## config.mk

```make
export PLATFORM = asap7
export DESIGN_NAME = imem_port_arbiter
export DESIGN_NICKNAME = d
export VERILOG_FILES = /design/src/rtl/imem_pkg.sv /design/src/rtl/imem_port_arbiter.sv
export SDC_FILE = /design/constraint.sdc
export NUM_CORES = 1
export LEC_CHECK = 0
export BUFFER_PORTS_ARGS = -buffer_cell BUFx3_ASAP7_75t_R
export CAP_MARGIN = 15
export CELL_PAD_IN_SITES_DETAIL_PLACEMENT = 0
export CELL_PAD_IN_SITES_GLOBAL_PLACEMENT = 1
export CORE_MARGIN = 2
export CORE_UTILIZATION = 23
export CORNER = WC
export DETAILED_ROUTE_END_ITERATION = 16
export PLACE_DENSITY = 0.78
export SKIP_CTS_REPAIR_TIMING = 1
export SLEW_MARGIN = 30
export SYNTH_ARGS = -nofsm -noshare
export SYNTH_HDL_FRONTEND = slang
export SYNTH_SLANG_ARGS = --single-unit
```

## constraint.sdc

```tcl
# times in ps, capacitances in fF
create_clock -name clk -period 415 [get_ports clk]
set_input_delay 41.5 -clock clk [delete_from_list [all_inputs] [get_ports clk]]
set_output_delay 41.5 -clock clk [all_outputs]
set_load 2 [all_outputs]
```

## src/rtl/imem_pkg.sv

```systemverilog
// rtl/imem_pkg.sv - shared types and sizing helpers for the instruction memory port arbiter
`timescale 1ns/1ps
package imem_pkg;

  typedef enum logic [1:0] {
    ST_RUN    = 2'd0,
    ST_DRAIN  = 2'd1,
    ST_LOAD   = 2'd2,
    ST_RESUME = 2'd3
  } imem_state_t;

  localparam int INST_DEPTH_DEFAULT = 256;

  function automatic int addr_width(input int depth);
    return (depth > 1) ? $clog2(depth) : 1;
  endfunction

endpackage

```

## src/rtl/imem_port_arbiter.sv

```systemverilog
// rtl/imem_port_arbiter.sv - shares the single instruction BRAM port between core fetch and program loader
`timescale 1ns/1ps
module imem_port_arbiter
  import imem_pkg::*;
#(
  parameter int INST_DEPTH = INST_DEPTH_DEFAULT,
  localparam int AW = addr_width(INST_DEPTH)
) (
  input  logic          clk,
  input  logic          resetpc,
  input  logic          fetch_req,
  input  logic [AW-1:0] fetch_addr,
  output logic          fetch_gnt,
  output logic          fetch_rvalid,
  output logic [31:0]   fetch_inst,
  input  logic          ld_mode,
  input  logic          ld_valid,
  input  logic [AW-1:0] ld_addr,
  input  logic [31:0]   ld_data,
  output logic          ld_ready,
  output logic          cpu_stall,
  output logic          cpu_pcrst,
  output logic [AW:0]   ld_count,
  output logic          mem_en,
  output logic          mem_we,
  output logic [AW-1:0] mem_addr,
  output logic [31:0]   mem_wdata,
  input  logic [31:0]   mem_rdata
);

  localparam logic [AW:0] CNT_MAX = (AW+1)'(INST_DEPTH);
  localparam logic [AW:0] CNT_ONE = (AW+1)'(1);

  imem_state_t state_q, state_d;
  logic        fetch_rvalid_q, fetch_rvalid_d;
  logic [AW:0] ld_count_q, ld_count_d;

  always_ff @(posedge clk or posedge resetpc) begin
    if (resetpc) begin
      state_q        <= ST_RUN;
      fetch_rvalid_q <= 1'b0;
      ld_count_q     <= '0;
    end else begin
      state_q        <= state_d;
      fetch_rvalid_q <= fetch_rvalid_d;
      ld_count_q     <= ld_count_d;
    end
  end

  // Port mux is purely a function of state; reset also forces every strobe low.
  always_comb begin
    state_d    = state_q;
    ld_count_d = ld_count_q;
    fetch_gnt  = 1'b0;
    ld_ready   = 1'b0;
    cpu_stall  = 1'b0;
    cpu_pcrst  = 1'b0;
    mem_en     = 1'b0;
    mem_we     = 1'b0;
    mem_addr   = '0;
    mem_wdata  = '0;
    if (!resetpc) begin
      case (state_q)
        ST_RUN: begin
          fetch_gnt = fetch_req;
          mem_en    = fetch_req;
          mem_addr  = fetch_addr;
          if (ld_mode) state_d = ST_DRAIN;
        end
        ST_DRAIN: begin
          cpu_stall  = 1'b1;
          ld_count_d = '0;
          state_d    = ST_LOAD;
        end
        ST_LOAD: begin
          cpu_stall = 1'b1;
          ld_ready  = 1'b1;
          if (ld_valid) begin
            mem_en    = 1'b1;
            mem_we    = 1'b1;
            mem_addr  = ld_addr;
            mem_wdata = ld_data;
            if (ld_count_q != CNT_MAX) ld_count_d = ld_count_q + CNT_ONE;
          end
          if (!ld_mode) state_d = ST_RESUME;
        end
        ST_RESUME: begin
          cpu_stall = 1'b1;
          cpu_pcrst = 1'b1;
          state_d   = ST_RUN;
        end
        default: state_d = ST_RUN;
      endcase
    end
  end

  assign fetch_rvalid_d = fetch_gnt;
  assign fetch_rvalid   = fetch_rvalid_q;
  assign fetch_inst     = fetch_rvalid_q ? mem_rdata : 32'h0;
  assign ld_count       = ld_count_q;

endmodule

```

Yosys cells after proc, flatten, opt, wreduce, memory -nomap -nowiden
Cells that the tools add are included.
{"block": "totals", "regBits": 12, "input_bits": 85}
{"block": "classes", "add_sub_neg": 1, "n_eq_ne": 8, "mux": 26, "n_bitwise": 1, "n_reduce_logical": 5}
{"op": "2-to-1 mux 32 bit", "n": 4}
{"op": "2-to-1 mux 9 bit", "n": 2}
{"op": "one-hot mux 9 bit (2 select lines)", "n": 1}
{"op": "2-to-1 mux 8 bit", "n": 2}
{"op": "one-hot mux 8 bit (2 select lines)", "n": 1}
{"op": "2-to-1 mux 1 bit", "n": 12}
{"op": "adder 9 x 1 -> 9 bit, second input constant", "n": 1}
{"op": "!= test 9 bit, second input constant", "n": 1}
{"op": "!= test 2 bit, second input constant", "n": 4}
{"op": "one-hot mux 2 bit (4 select lines)", "n": 1}
{"op": "== test 2 bit, second input constant", "n": 2}
{"op": "2-to-1 mux 2 bit", "n": 2}
{"op": "AND reduction 4 bit", "n": 1}
{"op": "AND reduction 3 bit", "n": 1}
{"op": "OR reduction 3 bit", "n": 1}
{"op": "== test 2 x 1 -> 1 bit, second input constant", "n": 1}
{"op": "zero test 2 bit", "n": 1}
{"op": "one-hot mux 1 bit (2 select lines)", "n": 1}
{"op": "nonzero test 2 bit", "n": 1}
{"op": "inverter 1 bit", "n": 1}

Longest topological paths before layout
Gate-level depths: netlist of the first run.
{"block": "logic_depth", "ltp_word": 4, "depth_mapped": 7, "mapped_depth_nobuf": 5}

Worst setup path before layout of the first run
OpenSTA, ideal clock, no wires.
{"block": "synth_path", "path_kind": "reg2reg", "start": "register ld_count_q[0] (netlist: ld_count[0])", "end": "register ld_count_q[8] (netlist: ld_count[8])", "t_arrival_ps": 362.4, "required_ps": 380.9, "slack_ps": 18.5, "stages_incl_launch_ff": 6, "path_buffers": 0, "synth_period_minus_slack_ps": 396.5, "path_cell_list": "DFFASRHQNx1 > OR4x1 > OR4x1 > NOR2x1 > AND4x1 > AO21x2"}
{"block": "synth_between", "elab_chain_len": 4}
{"item": "start, declared", "line_no": "imem_port_arbiter.sv:36", "text": "logic [AW:0] ld_count_q, ld_count_d;"}
{"item": "start signal, assigned", "line_no": "imem_port_arbiter.sv:46", "text": "ld_count_q <= ld_count_d;"}
{"item": "adder 9 x 1 -> 9 bit", "line_no": "imem_port_arbiter.sv:83", "text": "if (ld_count_q != CNT_MAX) ld_count_d = ld_count_q + CNT_ONE;"}
{"item": "2-to-1 mux 9 bit", "line_no": "imem_port_arbiter.sv:83"}
{"item": "2-to-1 mux 9 bit", "line_no": "imem_port_arbiter.sv:78", "text": "if (ld_valid) begin"}
{"item": "one-hot mux 9 bit (2 select lines)", "line_no": "imem_port_arbiter.sv:63", "text": "case (state_q)"}
Several ways; a longest one is shown, not always the timed one. The select of a mux whose other input is x is not followed.
A chain may end at the register's enable or synchronous reset.

Worst setup path after layout of the first run
{"block": "layout_path", "start": "register state_q[1]", "end": "output mem_en"}
{"block": "layout_between", "elab_chain_len": 3}
{"item": "start, declared", "line_no": "imem_port_arbiter.sv:34", "text": "imem_state_t state_q, state_d;"}
{"item": "start signal, assigned", "line_no": "imem_port_arbiter.sv:44", "text": "state_q <= state_d;"}
{"item": "== test 2 bit or zero test 2 bit (tied branches)", "line_no": "imem_port_arbiter.sv:63"}
{"item": "one-hot mux 1 bit (2 select lines) *", "line_no": "imem_port_arbiter.sv:63"}
{"item": "2-to-1 mux 1 bit *", "line_no": "imem_port_arbiter.sv:62", "text": "if (!resetpc) begin"}
{"item": "end, declared", "line_no": "imem_port_arbiter.sv:24", "text": "output logic mem_en,"}
Every way passes the cells marked *; elsewhere a longest branch is shown, timed or not.

==> results of run 1 <==
## power by group
| group | leakage (uW) | switching (uW) | internal [uW] |
|---|---|---|---|
| clock | 0.00283 | 8.61 | 5.80 |
| sequential | 0.0236 | 5.82 | 27.9 |
| combinational | 0.617 | 79.6 | 88.2 |
| total | 0.643 | 94.0 | 122 |
## metrics by stage
stage	hold WS (ps)	total power [uW]	utilization (%)	setup slack, ps
CTS	8.92	209	44.6	-38.6
floorplan	51.4	141	-	18.5
global placement	79.8	194	44.4	18.5
finish	8.93	217	45.4	9.95
global route	7.64	227	45.4	-4.07
detailed placement	79.4	194	44.4	12.6
## cell type report
class	instances	area, um^2
multi-input cells	128	12.3
fillers	493	44.4
repair buffers	191	16.7
inverters	16	0.714
clock buffers	3	0.219
tie cells	12	0.525
flip-flops and latches	12	4.55
well taps	66	1.92
## cell families after synthesis
kind of cell           synth area share (%)
other                                 0.225
flip-flops                             23.4
XOR/XNOR                              0.825
AO/OA/AOI/OAI                          14.8
AND/OR/NAND/NOR                        47.4
buffers and inverters                  13.4
## registers in the layout, summed over array words and instances (netlist names)
register / cells
fetch_rvalid: 1
ld_count: 9
state_q: 2
## critical path, stage by stage, from the launching register on
cell and delay (ps):
DFFASRHQNx1 97, BUFx2 44, AND3x2 62, AND2x2 44, OR2x2 29, BUFx3 27
## per-layer routing
metal,track usage (%),vias to the layer above,part of all wire (%)
M7,0,-,0
M6,0,0,0
M5,5.04,0,15
M4,3.85,116,13
M3,10.9,218,42
M2,10.3,1148,30
M1,-,968,-
## worst paths after layout
check	startpoint	to	slack, ps	cells after the start
min	fetch_req	fetch_rvalid	9	2
max in group asynchronous	resetpc	ld_count[2]	345	3
max reg2reg	ld_count[3]	ld_count[8]	29	5
max	state_q[1]	mem_en	10	5
min in group asynchronous	resetpc	ld_count[8]	33	3
min reg2reg	ld_count[8]	ld_count[8]	129	2
## cells in the mapped netlist (all sizes together)
library cell / number / area (um^2)
AND3: 38 / 3.32
AND2: 37 / 3.24
BUF: 23 / 1.90
INV: 16 / 0.700
AO21: 13 / 1.22
DFFASRHQN: 12 / 4.55
AO32: 8 / 0.933
AND4: 6 / 0.612
OR3: 5 / 0.437
AND5: 4 / 0.642
NAND2: 4 / 0.408
NOR2: 3 / 0.262
AOI21: 2 / 0.233
OAI21: 2 / 0.233
OR4: 2 / 0.204
AO221: 1 / 0.146
OA21: 1 / 0.102
OR2: 1 / 0.0875
TIEHI: 1 / 0.0437
XNOR2: 1 / 0.160
==> results by group, run 1 <==
Drt
  • Remaining antenna violation count: 0
  • M2 Wirelength: 279 um
  • Total iterations of the first detailed-routing run: 3
  • Vias: roughly 2,500
  • Routed wl M3: 385 um
  • Per-cell routed wire length: 2.14 um
  • DRC violations left: 0
  • DR iter-0 viols: 75
  • Routed WL: 916 um
  • Routed M4 length: ~120 um
  • Vias/cell: 5.72

Floorplan
  • Die extent in y: 13.2 um
  • I/O pin count: 173
  • Die area: 174 um^2
  • Starting density of the core: 23.9%
  • Cell Rows: 33
  • Chip width: 13.2 um
  • Core area: 81.3 um^2

Clocking
  • Clock latency on the worst-skew pair: 60 ps
  • Root Buffer: BUFx2
  • H-tree depth: 1
  • CTS tree: built
  • Clock-pin slew on the worst setup and hold paths: 33 ps
  • Clock sinks: 12
  • Cts bufs inserted: 3
  • Clk buf depth: 2

STA
  • Tmin final: approximately 410 ps
  • RSZ-0062 raised after global routing: yes
  • Final setup fails: 0
  • Clk_skew: 4.23 ps
  • Final Hold Viols: 0
  • Final critical-path share of the clock period: 97.6%
  • Fin. max-slew vios: 0
  • Max-slew headroom: 35.6%
  • Setup_tns: 0 ps
  • Slew @ Worst Pin: about 210 ps
  • Fmax: 2470 MHz

Global route
  • Tot GR Track Use: 6.05%
  • Vias in the first global route: 2,472
  • First-pass GRT wire length: 1360 um
  • Largest net degree at the start of global routing: 42
  • Grt ovf: 0

Power and ir drop
  • Worst IR Drop VDD: 1.68 mV
  • Power per cell area: 5860 nW/um^2
  • Leakage: 0.643 uW

Setup path
  • Critical Path Start Type: register
  • Required @ worst endpoint: 374 ps
  • Worst Setup End Kind: output pin
  • Arrival time worst endpoint: approximately 360 ps
  • Kind of critical path: register to output pin
  • CP max FO: 9

Placement
  • Dpl hpwl: 805 um
  • Dpl cells: 420
  • Cell Area, Placed: 36.1 um^2
  • GP Congestion: 0.521
  • Buffers added on ports: 172

Cells and area
  • Commonest non-fill, non-tap cell in the layout: BUFx3
  • Ratio of cells with drive above 1 in the final layout: 67.7%
  • Area Growth Syn to Fin: 89.9%
  • Most frequent cells in the layout: BUFx3, AND2x2, AND3x1
  • Final net count: 449
  • Diodes inserted: 0
  • Final Instance Area: ~37 um^2
  • Fin cells: 428

Synthesis
  • Ys Warns: 1
  • Synth cell types: 24
  • Mapped Avg Cell Area: 0.108 um^2
  • Seq/Total Area, Yosys: 23.4%
  • Yosys reg bits: 12
  • Cell area after synthesis: between 15 and 20 um^2
  • Mapped Cells: 180

Hold path
  • Hold crit path type: input port to register

Outcome
  • Status: finished, final reports clean

Job
  • Max cap viols: 0
(Power assumes the default switching activity.)
==> inputs of run 2 (changes only) <==
CORE_ASPECT_RATIO = 0.6   (was not set)
==> run 2 against run 1 <==
Effect of this change: clock power increased by 29%; count of clock-buffer cells in the layout unchanged; worst hold slack got worse by 2.8 ps; highest routed layer unchanged; largest power group unchanged.
==> results by group, run 2 (synthesis results as in run 1) <==
Power and ir drop
  • Leakage: 0.657 uW (+2.1%)
  • P_sw: 97.7 uW (+3.9%)
  • Switching share of power: 42.6% (-0.84 points)
  • Worst IR Drop VDD: 1.64 mV (-2.2%)
  • Sequential power share: 14.6% (-1.0 points)
  • Total Power: 229 uW (+6.0%)
  • Combinational Power Share: 77.3% (-0.5 points)
  • Power per cell area: 6140 nW/um^2 (+4.7%)
  • P_int: 131 uW (+7.6%)
  • Power share of the clock group: 8.1% (+1.4 points)

Floorplan
  • Cell Rows: 25 (-24%)
  • Die area: 176 um^2 (+1.4%)
  • Starting density of the core: 24.5% (+0.56 points)
  • Chip width: 15.9 um (+20%)
  • Core area: 79.5 um^2 (-2.3%)
  • I/O pin count: 173 (unchanged)
  • Die extent in y: 11.1 um (-16%)

Global route
  • Global routing's busiest layer: M2
  • Grt M4 use: 5.00% (+1.1 points)
  • GR Util M2: 13.4% (+3.1 points)
  • Tot GR Track Use: 6.28% (+0.23 points)
  • Grt ovf: 0 (unchanged)
  • Vias in the first global route: 2,185 (-12%)
  • First-pass GRT wire length: 1380 um (+1.4%)
  • Global Route M3 Usage: 9.82% (-1.1 points)
  • Largest net degree at the start of global routing: 42 (unchanged)

Hold path
  • Hold path depth: 2 (unchanged)
  • Hold crit path type: input port to register

Drt
  • Vias/cell: 6.08 (+6.2%)
  • Per-cell routed wire length: 2.40 um (+12%)
  • Total iterations of the first detailed-routing run: 2 (-1)
  • Routed WL: 1010 um (+9.8%)
  • DRC violations left: 0 (unchanged)
  • DR iter-0 viols: 55 (-27%)
  • Remaining antenna violation count: 0 (unchanged)
  • Vias: 2,553 (+4.2%)

Setup path
  • Critical path's slowest cell: DFFASRHQNx1
  • Slack of the worst reg-to-reg path: 22 ps (-6 ps)
  • CP max FO: 11 (+2)
  • Max stage delay on crit path: 105 ps (+8 ps)
  • Worst path cell trace: INVx2, AND3x4, BUFx4f, AO32x1, BUFx3
  • Worst reg2reg path depth: 7 (+2)
  • Kind of critical path: register to output pin
  • Critical Path Start Type: register
  • Worst Setup End Kind: output pin
  • Arrival time worst endpoint: 372 ps (+9 ps)
  • Required @ worst endpoint: 374 ps (about the same)

STA
  • Max-slew headroom: 54.2% (+19 points)
  • RSZ-0062 raised after global routing: yes
  • Fmax: 2420 MHz (-2.2%)
  • Fin. max-slew vios: 0 (unchanged)
  • Clk_skew: 2.60 ps (-1.63 ps)
  • Final Hold Viols: 0 (unchanged)
  • Slew @ Worst Pin: 147 ps (-59.5 ps)
  • Setup_tns: 0 ps (unchanged)
  • Final setup fails: 0 (unchanged)
  • Final critical-path share of the clock period: 99.8% (+2.1 points)
  • Worst Slack Setup Final: 1.03 ps (-8.92 ps)
  • Tmin final: 414 ps (+8.92 ps)

Clocking
  • Clock sinks: 12 (unchanged)
  • Cts bufs inserted: 3 (unchanged)
  • Clk buf depth: 2 (unchanged)
  • Clock-pin slew on the worst setup and hold paths: 23 ps (-9 ps)
  • H-tree depth: 1 (unchanged)
  • Root Buffer: BUFx4
  • Clock latency on the worst-skew pair: 69 ps (+9 ps)
  • CTS tree: built

Cells and area
  • Area Growth Syn to Fin: 92.3%
  • Ratio of cells with drive above 1 in the final layout: 68.1% (+0.43 points)
  • Register area: 4.55 um^2 (unchanged)
  • Max FFs per register: 9 (unchanged)
  • Final net count: 457 (+1.8%)
  • Commonest non-fill, non-tap cell in the layout: BUFx3
  • Most frequent cells in the layout: BUFx3, AND2x2, AND3x1
  • Filler cells: 435 (-12%)
  • Diodes inserted: 0 (unchanged)
  • Fin cells: 420 (-1.9%)
  • Area occupied by multi-input gates: 12.7 um^2 (+3.1%)

Job
  • Max cap viols: 0 (unchanged)

Placement
  • Pre-CTS setup slack: 6.80 ps (-5.84 ps)
  • GP Congestion: 0.584 (+12%)
  • Buffers added on ports: 172 (unchanged)
  • Dpl cells: 405 (-3.6%)
  • Dpl hpwl: 871 um (+8.3%)

Outcome
  • Status: finished, final reports clean
==> run 2: cell types whose count changed in the layout (fill, tap and decap cells not counted) <==
cell | before | now
BUFx3 | 172 | 175
BUFx4 | 0 | 3
AND3x2 | 2 | 0
AND3x4 | 0 | 2
AND2x2 | 37 | 36
AND2x4 | 0 | 1
AOI21x1 | 2 | 3
BUFx10 | 1 | 0
BUFx2 | 19 | 20
BUFx4f | 0 | 1
==> run 2: per-layer routing <==
metal / routed length (um) / vias to the layer above
M7: 0 / -
M6: 0 / 0
M5: 86 / 0
M4: 200 / 83
M3: 350 / 262
M2: 369 / 1222
M1: - / 986
==> run 2: power by group through the flow <==
stage / Combinational, uW / Sequential [uW] / Clock, uW
after global placement: 160 / 34.2 / 0
after CTS: 159 / 34.1 / 18.7
final: 177 / 33.6 / 18.6
after global routing: 186 / 34.1 / 20.3
after detailed placement: 159 / 34.5 / 0
after floorplan: 107 / 34.0 / 0
==> run 2: area by class of cell <==
| cell class | count | share of cell area [%] |
|---|---|---|
| Clock buffer | 3 | 0.819 |
| Inverter | 16 | 1.91 |
| Multi-Input combinational cell | 129 | 33.9 |
| Sequential cell | 12 | 12.2 |
| Tap cell | 50 | 3.90 |
| Tie cell | 12 | 1.40 |
| Timing Repair Buffer | 198 | 45.9 |
==> run 2: stage by stage <==
step | util [%] | instance area [um^2] | hold WS (ps)
after detailed placement | 44.9 | 35.6 | 79.8
after CTS | 45.2 | 36.0 | 3.21
final | 47.0 | 37.4 | 6.18
after global placement | 44.9 | 35.6 | 79.8
after floorplan | - | 19.9 | 51.4
after global routing | 47.0 | 37.4 | 3.50
==> run 2: path summary, 6_finish.rpt <==
kind | from | endpoint
setup / recovery | state_q[1] | mem_addr[4]
hold / removal | resetpc | state_q[0]
setup reg to reg | state_q[1] | ld_count[8]
hold reg to reg | ld_count[8] | ld_count[8]
max in group asynchronous | resetpc | ld_count[1]
min in group asynchronous | resetpc | ld_count[3]
==> run 2: critical path, delay by kind of cell (launching register included) <==
kind / cells / cell delay (ps)
and+or+nand+nor: 1 / 49
DFF: 1 / 105
AOI/OAI and AO/OA: 1 / 50
buffers and inverters: 3 / 97
==> inputs of run 3 (changes only) <==
ABC_AREA = 1   (was not set)
CORE_MARGIN = not set   (was 2)
CORE_UTILIZATION = 25   (was 23)
SLEW_MARGIN = not set   (was 30)
==> run 3 against run 2 <==
Effect of this change: via count fell by 0.90%; synthesized cell count rose by 10%; area after synthesis rose by 13%; die area fell by 26%; critical path depth fell by 1; cell area rose by 3.4%; global-route usage rose by 0.59 points; register-to-register slack improved by 32 ps; flip-flop and latch count did not move; routed wire length fell by 22%; total power fell by 6.5%.
==> results by group, run 3 <==
STA
  • Final Hold Viols: 0 (unchanged)
  • Worst Slack Setup Final: 9.71 ps (+8.68 ps)
  • Final critical-path share of the clock period: 97.7% (-2.1 points)
  • Clk_skew: 2.42 ps (-0.176 ps)
  • Final setup fails: 0 (unchanged)
  • Max-slew headroom: 39.3% (-15 points)
  • Fmax: 2470 MHz (+2.1%)
  • Slew @ Worst Pin: 194 ps (+47.5 ps)
  • Tmin final: 405 ps (-8.68 ps)
  • Fin. max-slew vios: 0 (unchanged)

Power and ir drop
  • Total Power: 215 uW (-6.5%)
  • Leakage: 0.674 uW (+2.7%)
  • Switching share of power: 46.0% (+3.4 points)
  • Power per cell area: 5550 nW/um^2 (-9.6%)
  • Power share of the clock group: 8.8% (+0.7 points)
  • Sequential power share: 15.0% (+0.4 points)
  • P_sw: 98.6 uW (+0.91%)
  • Worst IR Drop VDD: 2.10 mV (+28%)
  • Combinational Power Share: 76.2% (-1.1 points)
  • P_int: 115 uW (-12%)

Placement
  • Dpl hpwl: 656 um (-25%)
  • Dpl cells: 419 (+3.5%)
  • Buffers added on ports: 172 (unchanged)
  • GP Congestion: 0.553 (-5.4%)
  • Pre-CTS setup slack: 52.8 ps (+46.0 ps)

Cells and area
  • Area Growth Syn to Fin: 76.6%
  • Diodes inserted: 0 (unchanged)
  • Ratio of cells with drive above 1 in the final layout: 65.5% (-2.6 points)
  • Fin cells: 429 (+2.1%)
  • Area occupied by multi-input gates: 14.9 um^2 (+18%)
  • Final net count: 464 (+1.5%)
  • Register area: 4.55 um^2 (unchanged)
  • Commonest non-fill, non-tap cell in the layout: BUFx3
  • Core Util, Final: 45.7% (-1.3 points)
  • Max FFs per register: 9 (unchanged)
  • Most frequent cells in the layout: BUFx3, AND2x2, AND3x1
  • Filler cells: 451 (+3.7%)

Floorplan
  • I/O pin count: 173 (unchanged)
  • Starting density of the core: 25.9% (+1.4 points)
  • Core area: 84.5 um^2 (+6.4%)
  • Die area: 130 um^2 (-26%)
  • Cell Rows: 26 (+4.0%)
  • Chip width: 14.1 um (-11%)
  • Die extent in y: 9.25 um (-17%)

Synthesis
  • Synth cell types: 26 (+8.3%)
  • Top-count cell post-synth: AND2x2
  • Seq/Total Area, Yosys: 20.8% (-2.6 points)
  • Top post-synthesis cells by area: DFFASRHQNx1, AND2x2, AND3x1, OAI21x1, AO32x1
  • Post-synth top flop: DFFASRHQNx1
  • Mapped Cells: 198 (+10%)
  • Ys Warns: 1 (unchanged)
  • Yosys top cell area share: 20.8% (-2.6 points)
  • Post-synth top area cell: DFFASRHQNx1
  • Mapped Avg Cell Area: 0.111 um^2 (+2.4%)
  • Async SR Flop Fraction: 100% (unchanged)
  • Yosys reg bits: 12 (unchanged)
  • Cell area after synthesis: 21.9 um^2 (+13%)
  • Top post-synthesis cells by count: AND2x2, AND3x1, OAI21x1

Clocking
  • CTS tree: built
  • H-tree depth: 1 (unchanged)
  • Cts bufs inserted: 3 (unchanged)
  • Clock sinks: 12 (unchanged)
  • Root Buffer: BUFx4
  • Clk buf depth: 2 (unchanged)
  • Clock latency on the worst-skew pair: 69 ps (about the same)
  • Clock-pin slew on the worst setup and hold paths: 24 ps (about the same)

Global route
  • First-pass GRT wire length: 1170 um (-16%)
  • Vias in the first global route: 2,361 (+8.1%)
  • Largest net degree at the start of global routing: 42 (unchanged)
  • Tot GR Track Use: 6.87% (+0.59 points)
  • Grt ovf: 0 (unchanged)

Setup path
  • Critical Path Start Type: register
  • Kind of critical path: register to output pin
  • CP max FO: 21 (+10)
  • Arrival time worst endpoint: 364 ps (-9 ps)
  • Required @ worst endpoint: 374 ps (about the same)
  • Worst Setup End Kind: output pin

Outcome
  • Status: finished, final reports clean

Job
  • Max cap viols: 0 (unchanged)

Hold path
  • Hold crit path type: input port to register

Drt
  • DR iter-0 viols: 68 (+24%)
  • Remaining antenna violation count: 0 (unchanged)
  • Routed WL: 783 um (-22%)
  • Vias: 2,530 (-0.90%)
  • DRC violations left: 0 (unchanged)
  • Total iterations of the first detailed-routing run: 4 (+2)
  • Per-cell routed wire length: 1.83 um (-24%)
  • Vias/cell: 5.90 (-3.0%)
## run 3: final cells by class
class	instances	area share [%]
tie cells	12	1.36
inverters	19	2.49
repair buffers	183	41.1
clock buffers	3	0.792
flip-flops and latches	12	11.8
well taps	52	3.92
multi-input cells	148	38.6
## run 3: power groups by stage
stage / sequential (uW) / combinational, uW / clock, uW
final: 32.2 / 164 / 18.8
after global routing: 32.5 / 171 / 19.7
after CTS: 35.8 / 152 / 19.1
after detailed placement: 36.2 / 152 / 0
after global placement: 36.0 / 151 / 0
after floorplan: 36.0 / 104 / 0
## run 3: metrics by stage
stage	cell area, um^2	hold WS (ps)	TNS [ps]
after floorplan	22.4	30.0	0
after global placement	37.7	57.6	0
after detailed placement	37.7	58.6	0
after CTS	38.0	-17.6	-928
after global routing	38.7	2.64	-0.662
final	38.7	2.48	0
## run 3: metal layers
metal	GRT usage, %	vias up	share of wire [%]	routed length, um
M6	0	0	0	0
M2	16.4	1203	38	294
M3	10.7	239	39	303
M4	3.44	85	15	116
M7	0	-	0	0
M5	3.58	0	8.7	68
M1	-	1003	-	-
## run 3: worst paths after layout
path / startpoint / endpoint / slack (ps) / depth (start not counted)
max: state_q[1] / mem_wdata[10] / 10 / 4
min: fetch_req / fetch_rvalid / 2 / 2
min in group asynchronous: resetpc / fetch_rvalid / 11 / 3
max reg2reg: state_q[0] / state_q[0] / 54 / 7
max in group asynchronous: resetpc / state_q[0] / 319 / 4
min reg2reg: ld_count[7] / ld_count[7] / 117 / 3
## run 3: kinds of logic (layout without fill, tap and decap cells)
kind of cell    Yosys count  after routing  share of synthesized area [%]
simple gates            105            106                           45.8
flops                    12             12                           20.8
other cells               1             12                          0.200
buf+inv                  38            205                           11.9
xor+xnor                  1              1                          0.733
compound gates           41             41                           20.6
## run 3: critical path, stage by stage, from the launching register on
cell and delay, ps:
DFFASRHQNx1 115, INVx3 27, AND3x4 68, AND3x1 49, BUFx3 31
